**src/rtl/mcpu_program_loader.sv**
```systemverilog
// mcpu_program_loader: boot-time loader for the MCPU instruction RAM.
// Accepts a byte-stream image (COUNT, N big-endian words, checksum byte),
// writes the words to consecutive RAM addresses and releases the CPU from
// reset only after the XOR checksum over the image matches.
module mcpu_program_loader #(
  parameter int WORD_SIZE = 16,
  parameter int ADDR_SIZE = 8,
  parameter int RAM_SIZE  = 256
) (
  input  logic                 clk,
  input  logic                 reset,
  input  logic                 start,
  input  logic [7:0]           in_data,
  input  logic                 in_valid,
  output logic                 in_ready,
  output logic                 mem_we,
  output logic [ADDR_SIZE-1:0] mem_addr,
  output logic [WORD_SIZE-1:0] mem_wdata,
  output logic                 cpu_reset,
  output logic                 done,
  output logic                 error
);

  typedef enum logic [2:0] {
    S_IDLE  = 3'd0,
    S_COUNT = 3'd1,
    S_HI    = 3'd2,
    S_LO    = 3'd3,
    S_WRITE = 3'd4,
    S_CHECK = 3'd5,
    S_DONE  = 3'd6,
    S_ERR   = 3'd7
  } state_t;

  // Running XOR checksum: fold one more image byte into the accumulator.
  function automatic logic [7:0] csum_update(input logic [7:0] acc,
                                             input logic [7:0] b);
    return acc ^ b;
  endfunction

  state_t                 state_r;
  state_t                 next_state_s;
  logic                   in_ready_s;
  logic                   xfer_s;
  logic [7:0]             csum_r;
  logic [7:0]             hi_r;
  logic [ADDR_SIZE-1:0]   count_r;
  logic [ADDR_SIZE-1:0]   idx_r;
  logic                   mem_we_r;
  logic [ADDR_SIZE-1:0]   mem_addr_r;
  logic [WORD_SIZE-1:0]   mem_wdata_r;
  logic                   cpu_reset_r;
  logic                   done_r;
  logic                   error_r;

  // The loader takes bytes only in the byte-consuming states, never in WRITE.
  always_comb begin
    in_ready_s = 1'b0;
    case (state_r)
      S_COUNT, S_HI, S_LO, S_CHECK: in_ready_s = 1'b1;
      default:                      in_ready_s = 1'b0;
    endcase
  end

  assign xfer_s = in_valid & in_ready_s;

  // Next-state logic; start is honoured only in the resting states.
  always_comb begin
    next_state_s = state_r;
    case (state_r)
      S_IDLE, S_DONE, S_ERR: begin
        if (start) next_state_s = S_COUNT;
        else       next_state_s = state_r;
      end
      S_COUNT: begin
        if (xfer_s) next_state_s = S_HI;
        else        next_state_s = S_COUNT;
      end
      S_HI: begin
        if (xfer_s) next_state_s = S_LO;
        else        next_state_s = S_HI;
      end
      S_LO: begin
        if (xfer_s) next_state_s = S_WRITE;
        else        next_state_s = S_LO;
      end
      S_WRITE: begin
        if (idx_r == count_r) next_state_s = S_CHECK;
        else                  next_state_s = S_HI;
      end
      S_CHECK: begin
        if (xfer_s) begin
          if (in_data == csum_r) next_state_s = S_DONE;
          else                   next_state_s = S_ERR;
        end else begin
          next_state_s = S_CHECK;
        end
      end
      default: next_state_s = S_IDLE;
    endcase
  end

  // State register.
  always_ff @(posedge clk or posedge reset) begin
    if (reset) state_r <= S_IDLE;
    else       state_r <= next_state_s;
  end

  // Datapath: checksum, word count, word index, high byte and RAM address/data.
  always_ff @(posedge clk or posedge reset) begin
    if (reset) begin
      csum_r      <= 8'd0;
      hi_r        <= 8'd0;
      count_r     <= {ADDR_SIZE{1'b0}};
      idx_r       <= {ADDR_SIZE{1'b0}};
      mem_addr_r  <= {ADDR_SIZE{1'b0}};
      mem_wdata_r <= {WORD_SIZE{1'b0}};
    end else begin
      case (state_r)
        S_IDLE, S_DONE, S_ERR: begin
          if (start) begin
            csum_r <= 8'd0;
            idx_r  <= {ADDR_SIZE{1'b0}};
          end
        end
        S_COUNT: begin
          if (xfer_s) begin
            count_r <= ADDR_SIZE'(in_data);
            csum_r  <= csum_update(csum_r, in_data);
          end
        end
        S_HI: begin
          if (xfer_s) begin
            hi_r   <= in_data;
            csum_r <= csum_update(csum_r, in_data);
          end
        end
        S_LO: begin
          // Word address/data are captured here so they are stable during WRITE.
          if (xfer_s) begin
            csum_r      <= csum_update(csum_r, in_data);
            mem_addr_r  <= idx_r;
            mem_wdata_r <= WORD_SIZE'({hi_r, in_data});
          end
        end
        S_WRITE: begin
          // Index stops at the last word so it never wraps past the RAM top.
          if (idx_r != count_r) idx_r <= idx_r + {{(ADDR_SIZE-1){1'b0}}, 1'b1};
        end
        default: begin
        end
      endcase
    end
  end

  // Status outputs are registered from the next state so they track the state.
  always_ff @(posedge clk or posedge reset) begin
    if (reset) begin
      mem_we_r    <= 1'b0;
      cpu_reset_r <= 1'b1;
      done_r      <= 1'b0;
      error_r     <= 1'b0;
    end else begin
      mem_we_r    <= (next_state_s == S_WRITE);
      cpu_reset_r <= (next_state_s != S_DONE);
      done_r      <= (next_state_s == S_DONE);
      error_r     <= (next_state_s == S_ERR);
    end
  end

  assign in_ready  = in_ready_s;
  assign mem_we    = mem_we_r;
  assign mem_addr  = mem_addr_r;
  assign mem_wdata = mem_wdata_r;
  assign cpu_reset = cpu_reset_r;
  assign done      = done_r;
  assign error     = error_r;

endmodule

```
**config.mk**
```make
export PLATFORM = asap7
export DESIGN_NAME = mcpu_program_loader
export DESIGN_NICKNAME = d
export VERILOG_FILES = /design/src/rtl/mcpu_program_loader.sv
export SDC_FILE = /design/constraint.sdc
export NUM_CORES = 1
export LEC_CHECK = 0
export BUFFER_PORTS_ARGS = -buffer_cell BUFx2_ASAP7_75t_R
export CORE_UTILIZATION = 55
export CORNER = BC
export CTS_CLUSTER_DIAMETER = 40
export CTS_CLUSTER_SIZE = 28
export DETAILED_ROUTE_END_ITERATION = 8
export PLACE_DENSITY = 0.77
export REMOVE_ABC_BUFFERS = 1
export SYNTH_ARGS = -nofsm -noshare
export SYNTH_HDL_FRONTEND = slang
export SYNTH_SLANG_ARGS = --single-unit
export TNS_END_PERCENT = 100
```
**constraint.sdc**
```tcl
# times in ps, capacitances in fF
create_clock -name clk -period 231 [get_ports clk]
set_input_delay 46.2 -clock clk [delete_from_list [all_inputs] [get_ports clk]]
set_output_delay 46.2 -clock clk [all_outputs]
set_load 10 [all_outputs]
```
==> results.txt, run 1 <==
----------------------------------------------------
[Cells and area]
  Filler-free cell count of the finished design ... 499
  Antenna diodes ... 0
  Proportion of layout cells with a drive suffix above 1 ... 33.6%
  Layout overhead on the synthesized area ... 18.4%
  End-of-flow core utilization ... 66.9%
  Final nets ... 438

[Synth]
  Top area cells in the synthesized netlist ... DFFASRHQNx1, OA21x2, NAND2x1, INVx1, XNOR2x2
  Cell taking the most area after synthesis ... DFFASRHQNx1
  Fraction of registers with async set or reset after synthesis ... 100%
  Sequential area share after synthesis ... 49.6%
  Yosys cell types ... 35
  Top cell type's share of synthesized area ... 49.6%
  Leading post-synthesis cells by instance count ... DFFASRHQNx1, NAND2x1, OA21x2
  Instance count of the mapped netlist ... 318
  Top_reg_cell synth ... DFFASRHQNx1
  Yosys warning count ... 1
  Cell area after synthesis ... 48.1 um^2
  Synthesized area per cell ... 0.151 um^2
  Register bit count reported by yosys ... 63
  Leading cell type by number of instances after synthesis ... DFFASRHQNx1

[Outcome]
  Result of the run ... completed

[STA]
  Final Critical Period ... 221 ps
  PnR worst setup slack ... 9.76 ps
  Final hold violation count ... 0
  Portion of the clock cycle consumed by the worst path in the final layout ... 95.8%
  Pins over their slew limit ... 0
  Slew Limit Headroom ... 70.7%
  Setup repair after global routing missed its margin ... false
  Slew of the pin with the lowest slew margin ... 93.7 ps
  Post-Route Setup TNS ... 0 ps
  Maximum frequency from static timing analysis ... 4.52 GHz
  Maximum clock skew at final layout ... 5.46 ps
  Final setup violation count ... 0

[Placed design]
  # port buffers ... 40
  Gpl congestion ... 0.551
  Placed insts ... 483
  Worst slack after detailed placement ... 28.8 ps
  Placed wire-length estimate after detailed placement ... 598 um

[Route]
  WL per Instance ... 1.63 um
  Via count ... 3104
  Starting DRC count in detailed routing ... 59
  TritonRoute pass-1 iters ... 2
  Antenna Violating Nets Remaining ... 0
  Routed length on M3 ... 404 um
  Wire length reported by the detailed router ... 815 um
  DRC violation count after routing ... 0
  Max layer used ... M5
  Total length of routed M4 wires ... 70 um
  WL M2 ... 313 um
  Number of vias per cell ... 6.22

[Global routing]
  Total grt overflow ... 0
  All-layer global routing usage ... 8.37%
  Maximum number of pins on one net before global-route repair ... 28
  Vias in the first global route ... 2933
  Global-route wire length before repair ... 1360 um

[Clocking]
  Clock Latency Late Sink ... 49 ps
  Setup repair bufs after CTS ... 0
  Hold buffers post-CTS ... 0
  Maximum buffer depth of the clock tree ... 2
  # clock sinks ... 63
  H-tree depth reported by CTS ... 3
  Clk Tree Root Cell ... BUFx2
  Number of buffers created by CTS ... 9
  CTS tree ... built
  Clock transition at the registers of the reported paths ... 33 ps
  CTS-repair resized insts ... 0

[Setup path]
  Crit path max fanout ... 7
  Cell class contributing the biggest share of worst-path delay ... flip-flops
  Sort of element at the end of the critical path ... primary output
  WP buf/inv ... 2
  Data arrival time of the worst path ... 175 ps
  Largest stage delay, worst path ... 54 ps
  CP max stage cell ... DFFASRHQNx1
  Worst endpoint required time ... 185 ps
  Cell breakdown of the critical path ... BUFx3 > NOR2x1 > NOR2x1 > BUFx2
  Cell seen most often among critical-path stages ... NOR2x1
  Setup Crit Path Kind ... reg -> out
  Critical path launch point type ... register

[Die]
  I/O Pins ... 41
  Die height ... 11.4 um
  Std-Cell Core Area ... 85.3 um^2
  Die width ... 11.4 um
  Effective utilization at floorplan ... 56.5%
  Full die area ... 129 um^2
  Std-Cell Rows ... 34

[Pwr]
  Leakage power ... 28.1 nW
  Pwr dens ... 42300 nW/um^2
  Peak supply drop ... 9.77 mV

[Hold path]
  Worst hold path class ... in -> async

[Flow run]
  Max Cap Violations ... 0

----------------------------------------------------
worst register-to-register path: stages, from the launching register on:
cell and delay [ps]:
DFFASRHQNx1 66, INVx4 19, OR4x1 38, INVx1 25, BUFx6f 25, OA21x2 21
sequential cells by signal, summed over array words and instances (netlist names):
name       cells
mem_wdata     16
cpu_reset      1
mem_we         1
done           1
state_r        3
count_r        8
idx_r          8
error          1
csum_r         8
mem_addr       8
hi_r           8
placed cells by master (no fill, tap or decap), types with 2 or more instances in the layout:
| master | Yosys | final |
|---|---|---|
| XNOR2x2 | 10 | 10 |
| OA21x2 | 53 | 53 |
| OR4x1 | 7 | 7 |
| OR3x1 | 5 | 5 |
| NAND2x2 | 3 | 3 |
| DFFASRHQNx1 | 63 | 63 |
| NAND3x1 | 2 | 2 |
| AOI21x1 | 5 | 5 |
| INVx5 | 0 | 4 |
| AND2x4 | 2 | 2 |
| AND4x1 | 4 | 4 |
| INVx2 | 1 | 2 |
| NAND2x1 | 53 | 53 |
| TIEHIx1 | 1 | 63 |
| AND3x1 | 7 | 7 |
| BUFx3 | 4 | 9 |
| XNOR2x1 | 6 | 6 |
| INVx4 | 1 | 2 |
| BUFx2 | 7 | 49 |
| NOR2x1 | 5 | 5 |
| OAI22x1 | 8 | 8 |
| AO21x1 | 10 | 10 |
| AND2x2 | 2 | 2 |
| BUFx6f | 3 | 2 |
| INVx1 | 41 | 40 |
| OAI21x1 | 4 | 4 |
final timing paths:
check	startpoint	depth (start not counted)	endpoint	slack, ps
worst max-delay path	state_r[1]	4	in_ready	10
worst min-delay path	reset	2	hi_r[1]	8
worst max register to register	state_r[2]	5	mem_addr[5]	24
worst min register to register	csum_r[7]	1	csum_r[7]	43
max in group asynchronous	reset	3	idx_r[0]	159
min in group clk	in_data[3]	3	csum_r[3]	18
metal layers:
metal  GRT usage (%)  vias to the layer above
M1                 -                     1179
M4              2.17                       33
M5              2.95                        0
M2              20.0                     1726
M3              16.2                      166
M7                 0                        -
M6                 0                        0
metrics by stage:
stage / hold slack, ps / cell area (um^2) / power (mW)
2_1_floorplan: 41.2 / 49.3 / 1.93
3_3_place_gp: 42.5 / 55.3 / 2.13
3_5_place_dp: 43.0 / 55.3 / 2.14
4_1_cts: 10.7 / 57.0 / 2.42
5_1_grt: 9.73 / 57.0 / 2.49
6_report: 7.96 / 57.0 / 2.41
layout make-up:
| cell class | count | area [um^2] |
|---|---|---|
| multi-input combinational | 195 | 20.7 |
| inverter | 43 | 1.95 |
| clock inverter | 6 | 0.816 |
| sequential | 63 | 23.9 |
| fill | 477 | 28.2 |
| clock buffer | 10 | 0.889 |
| tap | 68 | 1.98 |
| tie | 63 | 2.76 |
| timing repair buffer | 51 | 3.99 |
power breakdown:
| group | total [mW] | switching [mW] | internal (mW) |
|---|---|---|---|
| Combinational | 1.30 | 0.750 | 0.553 |
| Clock | 0.282 | 0.178 | 0.104 |
| Sequential | 0.829 | 0.165 | 0.664 |
cells by family (layout without fill, tap and decap cells):
kind of cell | Yosys count | count (layout) | synth area share (%)
other | 1 | 63 | 0.0909
AO/OA/AOI/OAI | 84 | 84 | 18.8
flip-flops | 63 | 63 | 49.6
buffers and inverters | 59 | 110 | 7.21
XOR/XNOR | 16 | 16 | 5.51
AND/OR/NAND/NOR | 95 | 95 | 18.8
Note: power is estimated with default switching activity, not from simulation.
==> run 2, diff against run 1 <==
==> constraint.sdc (replaced) <==
# times in ps, capacitances in fF
create_clock -name clk -period 265 [get_ports clk]
set_input_delay 53 -clock clk [delete_from_list [all_inputs] [get_ports clk]]
set_output_delay 53 -clock clk [all_outputs]
set_load 10 [all_outputs]
==> run 2 against run 1 <==
- global-route usage is 0.084 points lower
- sequential power is 11% lower
- flip-flop and latch count is the same
- cell count shrank 1.0%
- highest routed layer unchanged
- die area did not move
- critical path type unchanged
==> results.txt, run 2 (same netlist as run 1, synthesis figures left out) <==
----------------------------------------------------
[Outcome]
  Result of the run ... completed

[Cells and area]
  Largest register FFs ... 16 (unchanged)
  Number of filler instances in the final layout ... 465 (-2.5%)
  Most frequent cells in the layout ... DFFASRHQNx1, TIEHIx1, NAND2x1, OA21x2, BUFx2
  Layout overhead on the synthesized area ... 17.4%
  Proportion of layout cells with a drive suffix above 1 ... 32.9% (-0.78 points)
  Final nets ... 433 (-1.1%)
  Antenna diodes ... 0 (unchanged)

[Setup path]
  R2R Path Start ... idx_r[0]
  Destination of the worst register-to-register timing path ... cpu_reset
  CP max stage cell ... DFFASRHQNx1
  Largest stage delay, worst path ... 69 ps (+14 ps)
  WP buf/inv ... 1 (-1)
  Crit path max fanout ... 10 (+3)
  Sort of element at the end of the critical path ... primary output
  Cell breakdown of the critical path ... AND2x4 > NOR2x1 > BUFx2
  Setup slack of the most critical reg-to-reg path ... 56 ps (+32 ps)
  CP Launch Point ... state_r[1]
  Data arrival time of the worst path ... 182 ps (+7 ps)
  Critical path launch point type ... register
  Cell class contributing the biggest share of worst-path delay ... flip-flops
  Logic depth of the worst setup path including buffers ... 3 (-1)
  Worst endpoint required time ... 212 ps (+27 ps)
  Setup Crit Path Kind ... reg -> out
  R2r worst-path depth ... 5 (unchanged)

[Route]
  Via count ... 3099 (-0.16%)
  TritonRoute pass-1 iters ... 3 (+1)
  WL per Instance ... 1.63 um (-0.48%)
  Wire length reported by the detailed router ... 803 um (-1.5%)
  DRC violation count after routing ... 0 (unchanged)
  Number of vias per cell ... 6.27 (+0.85%)
  Antenna Violating Nets Remaining ... 0 (unchanged)
  Starting DRC count in detailed routing ... 110 (+86%)

[Pwr]
  Total power consumption of the routed design ... 2.11 mW (-13%)
  Peak supply drop ... 7.59 mV (-22%)
  Pwr dens ... 37400 nW/um^2 (-12%)
  Leakage power ... 27.6 nW (-1.6%)

[STA]
  Portion of the clock cycle consumed by the worst path in the final layout ... 88.6%
  Post-Route Setup TNS ... 0 ps (unchanged)
  Final Critical Period ... 235 ps
  Final hold violation count ... 0 (unchanged)
  Final setup violation count ... 0 (unchanged)
  Maximum clock skew at final layout ... 3.99 ps (-1.47 ps)
  Pins over their slew limit ... 0 (unchanged)
  Slew of the pin with the lowest slew margin ... 107 ps (+13.5 ps)
  Maximum frequency from static timing analysis ... 4.26 GHz
  Slew Limit Headroom ... 66.5% (-4.2 points)
  Setup repair after global routing missed its margin ... false

[Die]
  Effective utilization at floorplan ... 56.5% (unchanged)
  Std-Cell Core Area ... 85.3 um^2 (unchanged)
  I/O Pins ... 41 (unchanged)
  Full die area ... 129 um^2 (unchanged)
  Std-Cell Rows ... 34 (unchanged)
  Die height ... 11.4 um (unchanged)
  Die width ... 11.4 um (unchanged)

[Clocking]
  CTS tree ... built
  H-tree depth reported by CTS ... 3 (unchanged)
  Hold buffers post-CTS ... 0 (unchanged)
  Maximum buffer depth of the clock tree ... 2 (unchanged)
  Number of buffers created by CTS ... 9 (unchanged)
  Clock transition at the registers of the reported paths ... 24 ps (-9 ps)
  Clock Latency Late Sink ... 45 ps (-3 ps)
  CTS-repair resized insts ... 0 (unchanged)
  Clk Tree Root Cell ... BUFx2
  Setup repair bufs after CTS ... 0 (unchanged)
  # clock sinks ... 63 (unchanged)

[Global routing]
  Maximum number of pins on one net before global-route repair ... 23 (-18%)
  All-layer global routing usage ... 8.29% (-0.084 points)
  Total grt overflow ... 0 (unchanged)
  Global-route wire length before repair ... 1350 um (-0.96%)
  Vias in the first global route ... 2900 (-1.1%)

[Hold path]
  Worst hold path class ... in -> async

[Placed design]
  Placed wire-length estimate after detailed placement ... 587 um (-1.8%)
  # port buffers ... 40 (unchanged)
  Gpl congestion ... 0.551 (unchanged)

[Flow run]
  Max Cap Violations ... 0 (unchanged)

----------------------------------------------------
-- run 2: changes by cell type in the layout (fill, tap and decap cells not counted), sizes merged --
cell     before  now
CKINVDC       1    0
INV          48   44
-- run 2: cell type report --
| type | count | area [um^2] | area share, % |
|---|---|---|---|
| sequential | 63 | 23.9 | 42.3 |
| timing repair buffer | 46 | 3.44 | 6.09 |
| tie | 63 | 2.76 | 4.88 |
| inverter | 43 | 1.95 | 3.46 |
| clock buffer | 15 | 1.68 | 2.97 |
| tap | 68 | 1.98 | 3.51 |
| clock inverter | 1 | 0.0729 | 0.129 |
| multi-input combinational | 195 | 20.7 | 36.7 |
-- run 2: power breakdown --
group / switching, mW / internal, mW / total [mW]
sequential: 0.159 / 0.579 / 0.737
clock: 0.130 / 0.149 / 0.279
combinational: 0.631 / 0.465 / 1.10
total: 0.919 / 1.19 / 2.11
-- run 2: how the worst max path moves through the flow --
stage,end
after global placement,cpu_reset
final,in_ready
after floorplan,mem_addr[4]
after detailed placement,cpu_reset
after CTS,in_ready
after global routing,in_ready
-- run 2: routing by layer --
layer	up-vias	wire length [um]	share of wire, %	global-route usage, %
M1	1166	-	-	-
M2	1709	287	36	19.1
M3	191	386	48	16.0
M4	33	100	12	2.87
M5	0	28	3.5	3.01
M6	0	0	0	0
M7	-	0	0	0
-- run 2: worst register-to-register path, stage by stage (launching register included) --
cell,delay (ps)
DFFASRHQNx1,68
XNOR2x1,25
AND4x1,29
AO21x1,39
AO21x1,25
OR3x2,15
-- run 2: per-stage QoR --
stage | instance area, um^2 | hold slack [ps] | util [%] | instances | worst slack, ps
2_1_floorplan | 49.3 | 41.2 | - | 364 | -31.3
3_3_place_gp | 54.8 | 42.8 | 64.2 | 478 | 56.3
3_5_place_dp | 54.8 | 42.9 | 64.2 | 478 | 55.8
4_1_cts | 56.5 | 19.5 | 66.3 | 494 | 30.2
5_1_grt | 56.5 | 16.6 | 66.3 | 494 | 23.6
6_report | 56.5 | 18.1 | 66.3 | 494 | 30.1
==> run 3, diff against run 2 <==
--- a/config.mk
+++ b/config.mk
@@ -6,12 +6,12 @@
 export NUM_CORES = 1
 export LEC_CHECK = 0
 export BUFFER_PORTS_ARGS = -buffer_cell BUFx2_ASAP7_75t_R
-export CORE_UTILIZATION = 55
+export CORE_UTILIZATION = 53
 export CORNER = BC
 export CTS_CLUSTER_DIAMETER = 40
 export CTS_CLUSTER_SIZE = 28
 export DETAILED_ROUTE_END_ITERATION = 8
-export PLACE_DENSITY = 0.77
+export PLACE_DENSITY = 0.78
 export REMOVE_ABC_BUFFERS = 1
 export SYNTH_ARGS = -nofsm -noshare
 export SYNTH_HDL_FRONTEND = slang
==> constraint.sdc (replaced) <==
# times in ps, capacitances in fF
create_clock -name clk -period 210 [get_ports clk]
set_input_delay 42 -clock clk [delete_from_list [all_inputs] [get_ports clk]]
set_output_delay 42 -clock clk [all_outputs]
set_load 10 [all_outputs]
==> run 3 against run 2 <==
- sequential power increased by 22%
- utilization down 1.4 points
- clock skew grew 0.47 ps
- count of clock-buffer cells in the layout fell by 2
- clock power rose by 22%
- power up 29%
- hold slack worse by 7.8 ps
- flip-flop and latch count unchanged
==> results.txt, run 3 (same netlist as run 1, synthesis figures left out) <==
----------------------------------------------------
[Outcome]
  Result of the run ... completed

[Setup path]
  Critical path launch point type ... register
  Crit path max fanout ... 9 (-1)
  Setup Crit Path Kind ... reg -> reg
  Worst endpoint required time ... 241 ps (+29 ps)
  Sort of element at the end of the critical path ... register
  Cell breakdown of the critical path ... BUFx3 > BUFx3 > AND3x1 > AO21x1 > AO22x1 > NAND2x2 > OAI22x1
  Cell seen most often among critical-path stages ... BUFx3
  Data arrival time of the worst path ... 235 ps (+53 ps)
  CP max stage cell ... DFFASRHQNx1
  Largest stage delay, worst path ... 47 ps (-22 ps)

[Die]
  Std-Cell Rows ... 35 (+2.9%)
  Std-Cell Core Area ... 89.8 um^2 (+5.3%)
  Die height ... 11.5 um (+1.5%)
  Effective utilization at floorplan ... 53.6% (-2.9 points)
  Die width ... 11.5 um (+1.5%)
  I/O Pins ... 41 (unchanged)
  Full die area ... 133 um^2 (+3.1%)

[Placed design]
  Placed insts ... 494 (+3.3%)
  # port buffers ... 40 (unchanged)
  Placed wire-length estimate after detailed placement ... 611 um (+4.1%)
  Gpl congestion ... 0.555 (+0.73%)
  Worst slack after detailed placement ... 14.4 ps (-41.4 ps)

[Global routing]
  Vias in the first global route ... 2921 (+0.72%)
  Total grt overflow ... 0 (unchanged)
  Global-route wire length before repair ... 1360 um (+0.97%)
  Maximum number of pins on one net before global-route repair ... 29 (+26%)
  All-layer global routing usage ... 7.85% (-0.44 points)

[Clocking]
  Clock transition at the registers of the reported paths ... 26 ps (+2 ps)
  Number of buffers created by CTS ... 9 (unchanged)
  # clock sinks ... 63 (unchanged)
  CTS tree ... built
  H-tree depth reported by CTS ... 3 (unchanged)
  Maximum buffer depth of the clock tree ... 2 (unchanged)
  Clock Latency Late Sink ... 46 ps (about the same)
  Clk Tree Root Cell ... BUFx2

[Pwr]
  Total power consumption of the routed design ... 2.73 mW (+29%)
  Peak supply drop ... 11.8 mV (+55%)
  Leakage power ... 29.5 nW (+6.8%)
  Pwr dens ... 46900 nW/um^2 (+25%)

[Route]
  WL per Instance ... 1.60 um (-1.6%)
  Antenna Violating Nets Remaining ... 0 (unchanged)
  Starting DRC count in detailed routing ... 52 (-53%)
  Via count ... 3238 (+4.5%)
  TritonRoute pass-1 iters ... 2 (-1)
  Wire length reported by the detailed router ... 824 um (+2.6%)
  DRC violation count after routing ... 0 (unchanged)
  Number of vias per cell ... 6.29 (+0.22%)

[Cells and area]
  Antenna diodes ... 0 (unchanged)
  Number of filler instances in the final layout ... 476 (+2.4%)
  Filler-free cell count of the finished design ... 515 (+4.3%)
  Layout overhead on the synthesized area ... 21.1%
  Proportion of layout cells with a drive suffix above 1 ... 35.7% (+2.9 points)
  Most frequent cells in the layout ... DFFASRHQNx1, TIEHIx1, NAND2x1, OA21x2, BUFx2
  Largest register FFs ... 16 (unchanged)
  Final nets ... 452 (+4.4%)

[STA]
  Pins over their slew limit ... 0 (unchanged)
  Final Critical Period ... 205 ps
  Setup repair after global routing missed its margin ... false
  Final setup violation count ... 0 (unchanged)
  Slew Limit Headroom ... 70.2% (+3.7 points)
  Final hold violation count ... 0 (unchanged)
  Maximum clock skew at final layout ... 4.46 ps (+0.468 ps)
  PnR worst setup slack ... 5.41 ps (-24.7 ps)
  Worst hold slack across all endpoints ... 10.3 ps (-7.81 ps)
  Slew of the pin with the lowest slew margin ... 95.5 ps (-11.7 ps)
  Portion of the clock cycle consumed by the worst path in the final layout ... 97.4%
  Maximum frequency from static timing analysis ... 4.89 GHz

[Hold path]
  Worst hold path class ... in -> async

[Flow run]
  Max Cap Violations ... 0 (unchanged)

----------------------------------------------------
run 3: where the power goes:
group,internal (mW),leakage [nW],switching (mW)
sequential,0.730,7.48,0.168
clock,0.168,1.32,0.173
combinational,0.644,20.7,0.851
total,1.54,29.5,1.19
run 3: what timing repair did:
| item | 4_1_cts | 5_1_grt |
|---|---|---|
| gates resized for setup | 1 | 0 |
| setup buffers | 2 | 3 |
| cloned | 0 | 0 |
| hold buffers | 0 | 0 |
| endpoints found under the setup margin | 1 | 1 |
run 3: critical path: cells and delay by family (launching register included):
family	cells	cell delay (ps)
buffers and inverters	2	29
flip-flops	1	47
AO/OA/AOI/OAI	3	67
AND/OR/NAND/NOR	2	43
run 3: routing by layer:
layer	wire (um)	track usage [%]
M4	77	2.18
M6	0	0
M3	411	15.4
M2	304	18.0
M5	30	3.03
M7	0	0
run 3: stage by stage:
stage / area, um^2 / TNS, ps / utilization, %
after detailed placement: 56.2 / 0 / 62.5
after CTS: 58.0 / 0 / 64.6
final: 58.3 / 0 / 64.9
after global placement: 56.2 / 0 / 62.5
after floorplan: 49.3 / -1108 / -
after global routing: 58.3 / 0 / 64.9
run 3: worst paths after layout:
check	from	end	slack, ps	cells after the start
setup / recovery	state_r[1]	csum_r[7]	5	7
max in group asynchronous	reset	count_r[0]	137	3
min in group clk	in_data[4]	mem_wdata[4]	15	2
hold reg to reg	csum_r[7]	csum_r[7]	44	1
setup reg to reg	state_r[1]	csum_r[7]	5	7
hold / removal	reset	mem_we	10	2
run 3: area by class of cell:
class / instances / area (um^2) / area share, %
clock buffers: 13 / 1.43 / 2.45
clock inverters: 3 / 0.262 / 0.450
inverters: 43 / 1.95 / 3.35
multi-input cells: 195 / 20.7 / 35.6
flip-flops and latches: 63 / 23.9 / 41.0
well taps: 70 / 2.04 / 3.50
tie cells: 63 / 2.76 / 4.73
repair buffers: 65 / 5.23 / 8.98
